<file path="config.mk">
export PLATFORM = asap7
export DESIGN_NAME = mux4_rr_sched
export DESIGN_NICKNAME = d
export VERILOG_FILES = /design/src/rtl/fft_pkg.sv /design/src/rtl/rr_pick4.sv /design/src/rtl/mux4_rr_sched.sv
export SDC_FILE = /design/constraint.sdc
export NUM_CORES = 1
export LEC_CHECK = 0
export ABC_AREA = 1
export BUFFER_PORTS_ARGS = -buffer_cell BUFx3_ASAP7_75t_R
export CORE_AREA = 2 2 6.9 8.1
export CORNER = TC
export DETAILED_ROUTE_END_ITERATION = 12
export DIE_AREA = 0 0 8.9 10.1
export GPL_ROUTABILITY_DRIVEN = 0
export GPL_TIMING_DRIVEN = 0
export PLACE_DENSITY = 0.84
export SLEW_MARGIN = 20
export SYNTH_ARGS = -nofsm -noshare
export SYNTH_HDL_FRONTEND = slang
export SYNTH_SLANG_ARGS = --single-unit
</file>
<file path="constraint.sdc">
# times in ps, capacitances in fF
create_clock -name clk -period 280 [get_ports clk]
set_input_delay 28 -clock clk [delete_from_list [all_inputs] [get_ports clk]]
set_output_delay 28 -clock clk [all_outputs]
set_load 1 [all_outputs]
</file>
<file path="src/rtl/fft_pkg.sv">
// Shared types and constants for the 4-way round-robin burst scheduler.
package fft_pkg;

    localparam int LEN_W_DEF = 4;

    typedef enum logic {
        IDLE  = 1'b0,
        BURST = 1'b1
    } state_e;

    function automatic logic [3:0] onehot4(input logic [1:0] i);
        return 4'b0001 << i;
    endfunction

endpackage

</file>
<file path="src/rtl/rr_pick4.sv">
// Combinational round-robin picker: searches last+1, last+2, last+3, last.
module rr_pick4 (
    input  logic [3:0] req,
    input  logic [1:0] last,
    output logic       any,
    output logic [1:0] idx
);

    logic       found;
    logic [1:0] cand;

    always_comb begin
        any   = |req;
        idx   = last;
        found = 1'b0;
        cand  = '0;
        for (int k = 1; k <= 4; k++) begin
            cand = last + 2'(k);
            if (!found && req[cand]) begin
                idx   = cand;
                found = 1'b1;
            end
        end
    end

endmodule

</file>
<file path="src/rtl/mux4_rr_sched.sv">
// Burst scheduler for a 4-channel registered mux: two-state FSM,
// beat counter and a one-cycle delayed beat/channel/last pipeline.
module mux4_rr_sched
    import fft_pkg::*;
#(
    parameter int LEN_W = LEN_W_DEF
) (
    input  logic             clk,
    input  logic             rst,
    input  logic [3:0]       req,
    input  logic [LEN_W-1:0] burst_len,
    output logic [3:0]       gnt,
    output logic [1:0]       sel,
    output logic             busy,
    output logic             out_valid,
    output logic [1:0]       out_ch,
    output logic             out_last
);

    state_e           state_q, state_d;
    logic [3:0]       gnt_q, gnt_d;
    logic [1:0]       sel_q, sel_d;
    logic [1:0]       last_q, last_d;
    logic [LEN_W-1:0] rem_q, rem_d;
    logic             out_valid_q, out_valid_d;
    logic [1:0]       out_ch_q, out_ch_d;
    logic             out_last_q, out_last_d;

    logic             pick_any;
    logic [1:0]       pick_idx;
    logic             beat;
    logic             fin;

    rr_pick4 u_pick (
        .req  (req),
        .last (last_q),
        .any  (pick_any),
        .idx  (pick_idx)
    );

    always_comb begin
        state_d = state_q;
        gnt_d   = gnt_q;
        sel_d   = sel_q;
        last_d  = last_q;
        rem_d   = rem_q;
        beat    = 1'b0;
        fin     = 1'b0;
        unique case (state_q)
            IDLE: begin
                if (pick_any) begin
                    state_d = BURST;
                    gnt_d   = onehot4(pick_idx);
                    sel_d   = pick_idx;
                    last_d  = pick_idx;
                    rem_d   = (burst_len == '0) ? LEN_W'(1) : burst_len;
                end
            end
            BURST: begin
                // sel_q holds the granted index for the whole burst
                if (req[sel_q]) begin
                    beat  = 1'b1;
                    rem_d = rem_q - LEN_W'(1);
                    if (rem_q == LEN_W'(1)) begin
                        fin     = 1'b1;
                        state_d = IDLE;
                        gnt_d   = '0;
                    end
                end else begin
                    state_d = IDLE;
                    gnt_d   = '0;
                    rem_d   = '0;
                end
            end
        endcase
        out_valid_d = beat;
        out_ch_d    = beat ? sel_q : out_ch_q;
        out_last_d  = fin;
    end

    always_ff @(posedge clk) begin
        if (rst) begin
            state_q     <= IDLE;
            gnt_q       <= '0;
            sel_q       <= '0;
            last_q      <= 2'd3;
            rem_q       <= '0;
            out_valid_q <= 1'b0;
            out_ch_q    <= '0;
            out_last_q  <= 1'b0;
        end else begin
            state_q     <= state_d;
            gnt_q       <= gnt_d;
            sel_q       <= sel_d;
            last_q      <= last_d;
            rem_q       <= rem_d;
            out_valid_q <= out_valid_d;
            out_ch_q    <= out_ch_d;
            out_last_q  <= out_last_d;
        end
    end

    assign gnt       = gnt_q;
    assign sel       = sel_q;
    assign busy      = (state_q == BURST);
    assign out_valid = out_valid_q;
    assign out_ch    = out_ch_q;
    assign out_last  = out_last_q;

endmodule

</file>
=== Word-level counts from Yosys, hierarchy flattened ===
Index checks and enable logic that the tools add are counted.

* Bits in registers: 17
* Input port bits: 10
* Word-level logic and storage cells: 66

* Add/sub/neg operators: 4
* Magnitude comparators: 5
* Eq/ne operators: 3
* Shift operators: 1
* Muxes and demuxes: 32
* Bitwise operators: 2
* Reductions and logical operators: 11

{| class="wikitable"
|+ Operator list
! operator !! count
|-
| 4-bit 2-to-1 mux || 6
|-
| 4-bit one-hot mux with 2 select lines || 2
|-
| 2-bit by 3-bit < comparator with 1-bit output (second input constant) || 5
|-
| 1-bit 2-to-1 mux || 14
|-
| 1-bit binary-select mux with 2-bit select || 5
|-
| 2-bit 2-to-1 mux || 4
|-
| 2-bit adder (second input constant) || 2
|-
| 4-bit by 1-bit == test with 1-bit output (second input constant) || 1
|-
| 4-bit logical NOT || 1
|-
| 2-bit AND reduction || 2
|-
| 4-bit OR reduction || 1
|-
| 1-bit by 2-bit << shifter with 4-bit output (first input constant) || 1
|-
| 4-bit by 1-bit subtractor with 4-bit output (second input constant) || 1
|-
| 1-bit logical AND || 3
|-
| 1-bit logical NOT || 3
|-
| 3-bit by 2-bit != test with 1-bit output (second input constant) || 1
|-
| 3-bit OR reduction || 1
|-
| 2-bit by 1-bit adder with 2-bit output (second input constant) || 1
|-
| 2-bit != test (second input constant) || 1
|-
| 1-bit NOT || 2
|-
| 1-bit one-hot mux with 2 select lines || 1
|}

=== Depth between registers and ports, before layout ===
Gate-level depths: netlist (run 1).

* Depth in word-level cells: 16
* Mapped depth: 8

=== By module ===
Synthesis (run 1) repeated with hierarchy kept, for this count alone.

* Cells, all modules: 159
* Area total of the unflattened synthesis: 18.677 sq um

{| class="wikitable"
|+ Modules (own cells, without submodules)
! module !! times used !! cells an instance !! area each (sq um)
|-
| mux4_rr_sched || 1 || 115 || 13.866
|-
| rr_pick4 || 1 || 44 || 4.811
|}

=== Worst setup path after synthesis (run 1) ===
OpenSTA, ideal clock, no wires.

* Kind: reg2reg
* Start: register sel_q[0], in the netlist sel[0]
* End: register gnt_q[0], in the netlist gnt[0]
* Arrival time: 227.7 ps
* Required time: 258.6 ps
* Path slack: 30.9 ps
* Stages on the path, launching flop included: 9
* Path buffers: 0
* Period minus slack after synthesis: 249.1 ps
* Path through: DFFHQNx1 > INVx5 > NOR2x1 > NOR2x1 > OAI21x1 > OAI21x1 > NOR2x1 > NAND2x1 > AOI21x1

* Word-level cells in the longest chain between the ends: 4

{| class="wikitable"
|+ RTL lines
! what !! RTL line !! text
|-
| start: declaration || mux4_rr_sched.sv:22 || <nowiki>logic [1:0] sel_q, sel_d;</nowiki>
|-
| start signal: assignment || mux4_rr_sched.sv:94 || <nowiki>sel_q <= sel_d;</nowiki>
|-
| 1-bit binary-select mux with 2-bit select (*) || mux4_rr_sched.sv:61 || <nowiki>if (req[sel_q]) begin</nowiki>
|-
| 1-bit 2-to-1 mux (not written as such) (*) || mux4_rr_sched.sv:61 ||
|-
| 4-bit 2-to-1 mux or 3-bit by 2-bit != test with 1-bit output (tied branches) || n/a ||
|-
| 4-bit one-hot mux with 2 select lines or 2-bit AND reduction (tied branches) || n/a ||
|-
| end signal: assignment || mux4_rr_sched.sv:93 || <nowiki>gnt_q <= gnt_d;</nowiki>
|-
| end: declaration || mux4_rr_sched.sv:21 || <nowiki>logic [3:0] gnt_q, gnt_d;</nowiki>
|}

Mark *: on every way between the ends. The rest lies on a longest branch, timed or not. The select of a mux whose other input is x is not followed.
A chain may end at the register's enable or synchronous reset.

=== Worst setup path in the final report (run 1) ===
* Start: register sel_q[0], in the netlist sel[0]
* End: register gnt_q[2], in the netlist gnt[2]

The elaborated chain is that of the path after synthesis.

==> summary.md, run 1 <==
| Metric | Value |
|---|---|
| Post-Place Cell Area | `18.1 µm²` |
| IO Pins | `21` |
| Worst Skew | `3.81 ps` |
| Worst setup path end | `gnt[2]$_SDFFE_PP0P_` |
| # port buffers | `20` |
| Core box area | `28.5 µm²` |
| Slew Viols, Final | `0` |
| DRC | `0` |
| Relative slew slack | `78.4%` |
| DR vias | `1066` |
| Clk root buf | `BUFx2` |
| Clock Sinks | `17` |
| Total grt overflow | `0` |
| TritonRoute pass-1 iters | `2` |
| Clock-pin slew on the worst setup and hold paths | `30 ps` |
| Sequential fraction of the synthesis area | `32.9%` |
| Min-Delay Path Class | `primary input to register` |
| Tot Pwr | `0.000204 W` |
| Peak VDD IR | `6.33 mV` |
| Detail Route Antenna Nets | `0` |
| Asr flop ratio synth | `0%` |
| Clock latency at the later pin of the worst-skew pair | `45 ps` |
| Worst Path Arrival | `293 ps` |
| Yosys cell types | `23` |
| Worst Reg-to-Reg Cells | `8` |
| RSZ-0062 raised after global routing | `no` |
| Layout cell share with drive strength beyond 1 | `31.4%` |
| Vias in the first global route | `1106` |
| Synth area leader | `DFFHQNx1` |
| Initial Util | `52.9%` |
| Number of max-cap violations | `0` |
| Required @ worst endpoint | `311 ps` |
| Area growth syn-to-layout | `23.6%` |
| Worst Max-Slew Pin Slew | `69.1 ps` |
| Drt wl/cell | `1.34 µm` |
| Diode count | `0` |
| Post-synth top cells | `23 x INVx1, 18 x NAND2x1, 18 x NOR2x1` |
| Largest buffer count on any clock path | `2` |
| Sum Neg Setup Slack | `0 ps` |
| Tot GR Track Use | `3.84%` |
| Main synth FF type | `DFFHQNx1` |
| Reg2reg start | `sel[0]$_SDFFE_PP0P_` |
| Syn nets | `139` |
| CP Class | `register to register` |
| Drt total wl | `267 µm` |
| Buffer count from post-CTS setup fixing | `0` |
| Final nets | `167` |
| Crit path max fanout | `7` |
| Global-route wire length before repair | `452 µm` |
| Die Y | `10.1 µm` |
| Critical R2R Capture | `gnt[2]$_SDFFE_PP0P_` |
| Yosys reg bits | `17` |
| Most common cell in the netlist | `INVx1` |
| DR iter-0 viols | `15` |
| DP HPWL | `236 µm` |
| PD cells | `10900 nW/µm²` |
| Cts bufs inserted | `3` |
| Die ar. | `89.9 µm²` |
| Largest net degree at the start of global routing | `11` |
| Status | `complete, no violations` |
| Die Width | `8.90 µm` |
| Post-synthesis cell count | `129` |
| CTS tree | `done` |
| Vias per std cell | `5.33` |
| Post-layout minimum cycle time | `262 ps` |
| Leak Pwr | `15.2 nW` |
| Mean Syn Cell Area | `0.117 µm²` |
| Final period util | `93.7%` |
| Startpoint types | `register` |
| Yosys top cell area share | `32.9%` |
| Htree depth | `1` |
| Setup Viol. Count Final | `0` |
| Critical Path End Type | `register` |
| Mapped cell area | `15.1 µm²` |
| Yosys Warn Count | `1` |
| FP Rows | `22` |
| Critical path launch point | `sel[0]$_SDFFE_PP0P_` |
| FMAX | `3.81 GHz` |
| Cell area after layout | `18.6 µm²` |
| Final hold vios | `0` |
| Top post-synthesis cells by area | `DFFHQNx1 33%, NAND2x1 10%, NOR2x1 10%` |
| R2R setup slack | `18 ps` |
## worst min-delay path by stage
stage / from / to / slack, ps / depth (start not counted)
finish: rst / last_q[0]$_SDFFE_PP1P_ / 14 / 3
global route: rst / last_q[0]$_SDFFE_PP1P_ / 13 / 3
CTS: burst_len[3] / rem_q[3]$_SDFFE_PP0P_ / 1 / 3
detailed placement: burst_len[3] / rem_q[3]$_SDFFE_PP0P_ / 54 / 3
global placement: burst_len[1] / rem_q[1]$_SDFFE_PP0P_ / 54 / 3
floorplan: burst_len[3] / rem_q[3]$_SDFFE_PP0P_ / 35 / 2
## final cells by class
cell class,instances,area (µm²)
buffer,2,0.160
timing repair buffer,23,1.97
inverter,26,1.36
fill,181,9.90
multi-input combinational,84,8.62
tap,44,1.28
clock buffer,4,0.292
sequential,17,4.97
## repair_timing
item	4_1_cts	5_1_grt
hold buffers	0	3
gates resized for setup	0	1
setup endpoints to repair	0	2
hold endpoints to repair	0	3
## through the flow
step | hold slack, ps | cells | setup slack, ps | util, %
after CTS | 1.14 | 197 | 10.1 | 64.5
after global routing | 13.4 | 200 | 5.31 | 65.3
after global placement | 54.2 | 193 | 17.7 | 63.5
after floorplan | 35.4 | 129 | 30.9 | -
after detailed placement | 54.3 | 193 | 12.9 | 63.5
final | 14.2 | 200 | 17.7 | 65.3
## layout by cell type (no fill, tap or decap), drive strengths merged
master  netlist  final
AND2          2      2
OAI21         6      6
NOR2         18     18
AOI22         4      4
OA21          9      9
DFFHQN       17     17
AND3          1      1
OR2           1      1
AND4          1      1
BUF           2     29
XNOR2         1      1
NAND2        19     19
OR3           1      1
AO21          6      6
XOR2          1      1
NAND3         2      2
INV          26     26
AOI21        12     12
## worst max-delay path: stages, from the launching register on
cell and delay (ps):
DFFHQNx2 75, INVx5 14, NOR2x1 13, NOR2x1 14
OAI21x1 36, OAI21x1 38, NOR2x1 28, NAND2x1 14
AOI21x1 13
## layer usage
layer / up-vias / wire length (µm) / track usage (%)
M3: 32 / 149 / 8.79
M4: 15 / 20 / 2.01
M6: 0 / 0 / 0
M7: - / 0 / 0
M1: 459 / - / -
M5: 0 / 9 / 1.48
M2: 560 / 88 / 6.26
## logic make-up after synthesis
kind of cell / Yosys count / share of synthesized area [%]
xor gates and xnor gates: 2 / 2.13
DFF: 17 / 32.9
AOI/OAI and AO/OA: 37 / 27.3
buffers and inverters: 28 / 10.0
and+or+nand+nor: 45 / 27.6
## sequential cells by signal (all words and copies together) (netlist names)
signal	count
busy	1
gnt	4
last_q	2
out_ch	2
out_last	1
out_valid	1
rem_q	4
sel	2
## power breakdown
part	total (W)	switching (W)	internal (W)
clock network	0.0000369	0.0000223	0.0000146
logic	0.0000760	0.0000428	0.0000332
registers	0.0000909	0.00000772	0.0000832
Power figures use the tool's default switching activity.
==> run 2, diff against run 1 <==
--- a/config.mk
+++ b/config.mk
@@ -13,7 +13,7 @@
 export DIE_AREA = 0 0 8.9 10.1
 export GPL_ROUTABILITY_DRIVEN = 0
 export GPL_TIMING_DRIVEN = 0
-export PLACE_DENSITY = 0.84
+export PLACE_DENSITY = 0.78
 export SLEW_MARGIN = 20
 export SYNTH_ARGS = -nofsm -noshare
 export SYNTH_HDL_FRONTEND = slang
==> run 2 against run 1 <==
Net effect:
- sequential share of layout area rose by 0.15 points
- highest routed layer unchanged
- fmax fell by 1.4%
- critical path type unchanged
- core utilization fell by 0.56 points
- sequential power barely moved
- setup slack got worse by 3.8 ps
- clock skew rose by 0.31 ps
- first-iteration DRC count fell by 60%
- die area did not move
==> summary.md, run 2 (synthesized netlist as in run 1, its figures left out) <==
| Metric | Value |
|---|---|
| Leak Pwr | `15.0 nW (-1.2%)` |
| Vias in the first global route | `1026 (-7.2%)` |
| FMAX | `3.76 GHz (-1.4%)` |
| Fill cells | `176 (-2.8%)` |
| Sum Neg Setup Slack | `0 ps (unchanged)` |
| # port buffers | `20 (unchanged)` |
| FP Rows | `22 (unchanged)` |
| CP Class | `register to register` |
| Peak VDD IR | `5.76 mV (-9.0%)` |
| Worst Max-Slew Pin Slew | `68.2 ps (-0.978 ps)` |
| Crit path max fanout | `7 (unchanged)` |
| Post-CTS resize count | `0 (unchanged)` |
| Grt peak-use layer | `M3` |
| Largest net degree at the start of global routing | `11 (unchanged)` |
| Layout cell share with drive strength beyond 1 | `29.9% (-1.5 points)` |
| Critical Path End Type | `register` |
| Clock-pin slew on the worst setup and hold paths | `30 ps (about the same)` |
| Required @ worst endpoint | `310 ps (about the same)` |
| Global-route wire length before repair | `430 µm (-4.9%)` |
| Top cell family by delay on the critical path | `compound AO/OA/AOI/OAI gates` |
| Commonest non-fill, non-tap cell in the layout | `INVx1` |
| Register area | `4.96 µm² (-0.29%)` |
| DP HPWL | `223 µm (-5.4%)` |
| Diode count | `0 (unchanged)` |
| Cts bufs inserted | `3 (unchanged)` |
| Min-Delay Path Class | `primary input to register` |
| Drt wl/cell | `1.28 µm (-3.9%)` |
| Slew Viols, Final | `0 (unchanged)` |
| Most common cell on crit path | `NOR2x1` |
| Initial Util | `52.9% (unchanged)` |
| Die Width | `8.90 µm (unchanged)` |
| TritonRoute pass-1 iters | `2 (unchanged)` |
| Post-Place Cell Area | `18.1 µm² (unchanged)` |
| Worst Skew | `4.11 ps (+0.309 ps)` |
| Post-layout minimum cycle time | `266 ps (+3.77 ps)` |
| Critical-path cell list | `INVx5 -> NOR2x1 -> NOR2x1 -> OAI21x1 -> OAI21x1 -> NOR2x1 -> NAND2x1 -> AOI21x1` |
| Tot GR Track Use | `3.69% (-0.15 points)` |
| PD cells | `10900 nW/µm² (about the same)` |
| Most frequent cells in the layout | `23 x INVx1, 21 x BUFx3, 18 x NOR2x1, 18 x NAND2x1, 17 x DFFHQNx1` |
| Clock Sinks | `17 (unchanged)` |
| Setup Viol. Count Final | `0 (unchanged)` |
| Core box area | `28.5 µm² (unchanged)` |
| Die Y | `10.1 µm (unchanged)` |
| DR iter-0 viols | `6 (-9)` |
| Slowest CP cell | `DFFHQNx1` |
| Die ar. | `89.9 µm² (unchanged)` |
| RSZ-0062 raised after global routing | `no` |
| Cell area after layout | `18.5 µm² (-0.86%)` |
| Grt M4 use | `1.92% (-0.092 points)` |
| WP buf/inv | `1 (unchanged)` |
| Clock latency at the later pin of the worst-skew pair | `44 ps (about the same)` |
| DRC | `0 (unchanged)` |
| Multi-input logic area | `8.62 µm² (unchanged)` |
| Max incr delay on CP | `78 ps (+3 ps)` |
| Total grt overflow | `0 (unchanged)` |
| Final nets | `165 (-1.2%)` |
| Number of max-cap violations | `0 (unchanged)` |
| DR vias | `1051 (-1.4%)` |
| Area growth syn-to-layout | `22.5%` |
| Largest buffer count on any clock path | `2 (unchanged)` |
| Clk root buf | `BUFx2` |
| Htree depth | `1 (unchanged)` |
| Relative slew slack | `78.7% (+0.31 points)` |
| Routing usage on M2 | `6.82% (+0.56 points)` |
| Detail Route Antenna Nets | `0 (unchanged)` |
| IO Pins | `21 (unchanged)` |
| Status | `complete, no violations` |
| M3 GRT Util | `7.79% (-1.0 points)` |
| Worst Path Arrival | `296 ps (+3 ps)` |
| Startpoint types | `register` |
| Vias per std cell | `5.31 (-0.41%)` |
| Final period util | `95.0% (+1.3 points)` |
| Final hold vios | `0 (unchanged)` |
| Drt total wl | `254 µm (-4.9%)` |
| CTS tree | `done` |
==> run 2: changes by cell type in the layout (fill, tap and decap cells not counted), sizes merged <==
cell,before,now
BUF,29,27
==> run 2: repair_timing <==
item | in CTS | in global routing
hold buffers | 0 | 1
hold endpoints to repair | 0 | 1
setup buffers | 0 | 0
==> run 2: final cells by class <==
class	instances	share of cell area, %
inverter	26	7.33
sequential	17	26.8
clock buffer	4	1.58
tap	44	6.94
timing repair buffer	21	9.86
buffer	2	0.868
multi-input combinational	84	46.6
==> run 2: path summary, 6_finish.rpt <==
check / slack (ps) / from / cells after the start / end
max: 14 / sel[0]$_SDFFE_PP0P_ / 8 / gnt[2]$_SDFFE_PP0P_
min: 2 / burst_len[3] / 3 / rem_q[3]$_SDFFE_PP0P_
max reg2reg: 14 / sel[0]$_SDFFE_PP0P_ / 8 / gnt[2]$_SDFFE_PP0P_
min reg2reg: 68 / out_ch[0]$_SDFFE_PP0P_ / 2 / out_ch[0]$_SDFFE_PP0P_
==> run 2: per-stage QoR <==
stage / instances / util [%] / total power (W) / setup slack [ps] / hold WS (ps)
2_1_floorplan: 129 / - / 0.000153 / 30.9 / 35.4
3_3_place_gp: 193 / 63.5 / 0.000169 / 16.8 / 54.2
3_5_place_dp: 193 / 63.5 / 0.000170 / 14.8 / 54.1
4_1_cts: 197 / 64.5 / 0.000204 / 12.6 / 1.28
5_1_grt: 198 / 64.8 / 0.000210 / 1.96 / 0.229
6_report: 198 / 64.8 / 0.000202 / 13.9 / 1.51
==> run 2: worst reg2reg max path: stages, from the launching register on <==
cell      delay (ps)
DFFHQNx1          78
INVx5             16
NOR2x1            14
NOR2x1            14
OAI21x1           36
OAI21x1           39
NOR2x1            27
NAND2x1           14
AOI21x1           13
==> run 2: report_power, final <==
group	leakage, nW	internal, W	switching (W)	total, W
logic	10.9	0.0000329	0.0000422	0.0000751
clock network	0.273	0.0000146	0.0000218	0.0000363
registers	3.81	0.0000831	0.00000768	0.0000908
total	15.0	0.000131	0.0000716	0.000202
==> run 2: routing by layer <==
metal | vias up | routed length, µm
M1 | 455 | -
M2 | 542 | 91
M3 | 40 | 133
M4 | 14 | 20
M5 | 0 | 8
M6 | 0 | 0
M7 | - | 0
==> run 3, diff against run 2 <==
--- a/config.mk
+++ b/config.mk
@@ -13,6 +13,7 @@
 export DIE_AREA = 0 0 8.9 10.1
 export GPL_ROUTABILITY_DRIVEN = 0
 export GPL_TIMING_DRIVEN = 0
+export HOLD_SLACK_MARGIN = 6.0
 export PLACE_DENSITY = 0.78
 export SLEW_MARGIN = 20
 export SYNTH_ARGS = -nofsm -noshare
==> run 3 against run 2 <==
Net effect:
- sequential share of layout area shrank 0.21 points
- setup slack lost 0.21 ps
- via count is essentially flat
- critical path depth is the same
- first-iteration DRC count is the same
- combinational power grew 0.7%
- flip-flop and latch count is the same
- critical endpoint unchanged
==> summary.md, run 3 (synthesized netlist as in run 1, its figures left out) <==
| Metric | Value |
|---|---|
| Status | `complete, no violations` |
| IO Pins | `21 (unchanged)` |
| Post-layout util | `65.3% (+0.51 points)` |
| Post-layout minimum cycle time | `266 ps (+0.208 ps)` |
| Detail Route Antenna Nets | `0 (unchanged)` |
| Clock latency at the later pin of the worst-skew pair | `44 ps (about the same)` |
| Combinational share of power | `37.3% (+0.2 points)` |
| FP Rows | `22 (unchanged)` |
| Critical-path cell list | `INVx5 -> NOR2x1 -> NOR2x1 -> OAI21x1 -> OAI21x1 -> NOR2x1 -> NAND2x1 -> AOI21x1` |
| Die Y | `10.1 µm (unchanged)` |
| FMAX | `3.76 GHz (about the same)` |
| Tot GR Track Use | `3.74% (+0.047 points)` |
| Final hold vios | `0 (unchanged)` |
| WP buf/inv | `1 (unchanged)` |
| Htree depth | `1 (unchanged)` |
| Clock Sinks | `17 (unchanged)` |
| TritonRoute pass-1 iters | `2 (unchanged)` |
| Initial Util | `52.9% (unchanged)` |
| Worst Path Arrival | `296 ps (about the same)` |
| Clk root buf | `BUFx2` |
| Largest buffer count on any clock path | `2 (unchanged)` |
| CP Class | `register to register` |
| Slew Viols, Final | `0 (unchanged)` |
| Number of max-cap violations | `0 (unchanged)` |
| RSZ-0062 raised after global routing | `no` |
| Relative slew slack | `78.7% (about the same)` |
| Crit path max fanout | `7 (unchanged)` |
| Worst Skew | `4.09 ps (-0.0217 ps)` |
| Post-Place Cell Area | `18.1 µm² (unchanged)` |
| Drt total wl | `255 µm (+0.39%)` |
| Worst hold slack | `16.0 ps (+14.5 ps)` |
| Final nets | `167 (+1.2%)` |
| Final worst slack | `13.7 ps (-0.207 ps)` |
| Setup slack at placement | `14.8 ps (unchanged)` |
| Critical Path End Type | `register` |
| Min-Delay Path Class | `primary input to register` |
| Vias per std cell | `5.26 (-0.91%)` |
| Cts bufs inserted | `3 (unchanged)` |
| Clock-pin slew on the worst setup and hold paths | `30 ps (about the same)` |
| DP HPWL | `223 µm (unchanged)` |
| Total grt overflow | `0 (unchanged)` |
| DR vias | `1052 (+0.095%)` |
| Slowest CP cell | `DFFHQNx1` |
| Largest net degree at the start of global routing | `11 (unchanged)` |
| Global-route wire length before repair | `436 µm (+1.4%)` |
| Core box area | `28.5 µm² (unchanged)` |
| CTS tree | `done` |
| DRC | `0 (unchanged)` |
| Power Internal | `0.000131 W (+0.27%)` |
| Diode count | `0 (unchanged)` |
| Die Width | `8.90 µm (unchanged)` |
| Die ar. | `89.9 µm² (unchanged)` |
| Leak Pwr | `15.1 nW (+0.91%)` |
| Vias in the first global route | `1043 (+1.7%)` |
| Commonest non-fill, non-tap cell in the layout | `INVx1` |
| Most frequent cells in the layout | `23 x INVx1, 21 x BUFx3, 18 x NOR2x1, 18 x NAND2x1, 17 x DFFHQNx1` |
| P_sw | `0.0000718 W (+0.20%)` |
| Final period util | `95.1% (about the same)` |
| Top cell family by delay on the critical path | `compound AO/OA/AOI/OAI gates` |
| Buffer count from post-CTS setup fixing | `0 (unchanged)` |
| Cell area after layout | `18.6 µm² (+0.79%)` |
| Setup Viol. Count Final | `0 (unchanged)` |
| Sum Neg Setup Slack | `0 ps (unchanged)` |
| Most common cell on crit path | `NOR2x1` |
| # port buffers | `20 (unchanged)` |
| Clock network power share | `17.9% (about the same)` |
| Post-CTS resize count | `0 (unchanged)` |
| Net Sw Frac | `35.4% (about the same)` |
| Worst Max-Slew Pin Slew | `68.3 ps (+0.118 ps)` |
| Area growth syn-to-layout | `23.5%` |
| PD cells | `10900 nW/µm² (-0.54%)` |
| DR iter-0 viols | `6 (unchanged)` |
| Required @ worst endpoint | `310 ps (about the same)` |
| Layout cell share with drive strength beyond 1 | `30.8% (+0.90 points)` |
| Peak VDD IR | `5.76 mV (+0.11%)` |
| Startpoint types | `register` |
| Fill cells | `174 (-1.1%)` |
| Drt wl/cell | `1.28 µm (-0.61%)` |
| Max incr delay on CP | `78 ps (about the same)` |
| Register share of total power | `44.8% (about the same)` |
run 3: cell types whose count changed in the layout (fill, tap and decap cells not counted), sizes merged:
cell	before	now
BUF	27	29
run 3: layer usage:
metal	track usage [%]	up-vias	wire length [µm]
M4	1.74	14	18
M2	6.98	545	94
M5	1.39	0	8
M1	-	459	-
M7	0	-	0
M3	8.00	34	133
M6	0	0	0
run 3: power by group through the flow:
stage,Sequential (W),Combinational [W],Clock (W)
after floorplan,0.0000931,0.0000599,0
after global placement,0.0000937,0.0000750,0
after detailed placement,0.0000940,0.0000756,0
after CTS,0.0000908,0.0000766,0.0000371
after global routing,0.0000913,0.0000798,0.0000392
final,0.0000908,0.0000756,0.0000363
run 3: final timing paths:
kind / start / end / slack [ps] / cells after the start
worst max-delay path: sel[0]$_SDFFE_PP0P_ / gnt[2]$_SDFFE_PP0P_ / 14 / 8
worst min-delay path: rst / last_q[0]$_SDFFE_PP1P_ / 16 / 3
worst max register to register: sel[0]$_SDFFE_PP0P_ / gnt[2]$_SDFFE_PP0P_ / 14 / 8
worst min register to register: out_ch[0]$_SDFFE_PP0P_ / out_ch[0]$_SDFFE_PP0P_ / 68 / 2
run 3: worst min-delay path, cell delays in order:
cell and delay, ps:
BUFx3 14, INVx1 20, NAND3x1 14
run 3: timing repair:
| action | CTS | global route |
|---|---|---|
| hold buffers | 3 | 0 |
| hold endpoints to repair | 3 | 0 |
| endpoints found under the setup margin | 0 | 0 |
run 3: per-stage QoR:
stage                     instances  power, W
after floorplan                 129  0.000153
after global placement          193  0.000169
after detailed placement        193  0.000170
after CTS                       200  0.000204
after global routing            200  0.000210
final                           200  0.000203
run 3: layout make-up:
type	count	area [µm²]	share of cell area, %
Tap cell	44	1.28	6.89
Timing Repair Buffer	23	1.97	10.6
Clock buffer	4	0.292	1.56
Sequential cell	17	4.96	26.6
Buffer	2	0.160	0.861
Multi-Input combinational cell	84	8.62	46.2
Inverter	26	1.36	7.28
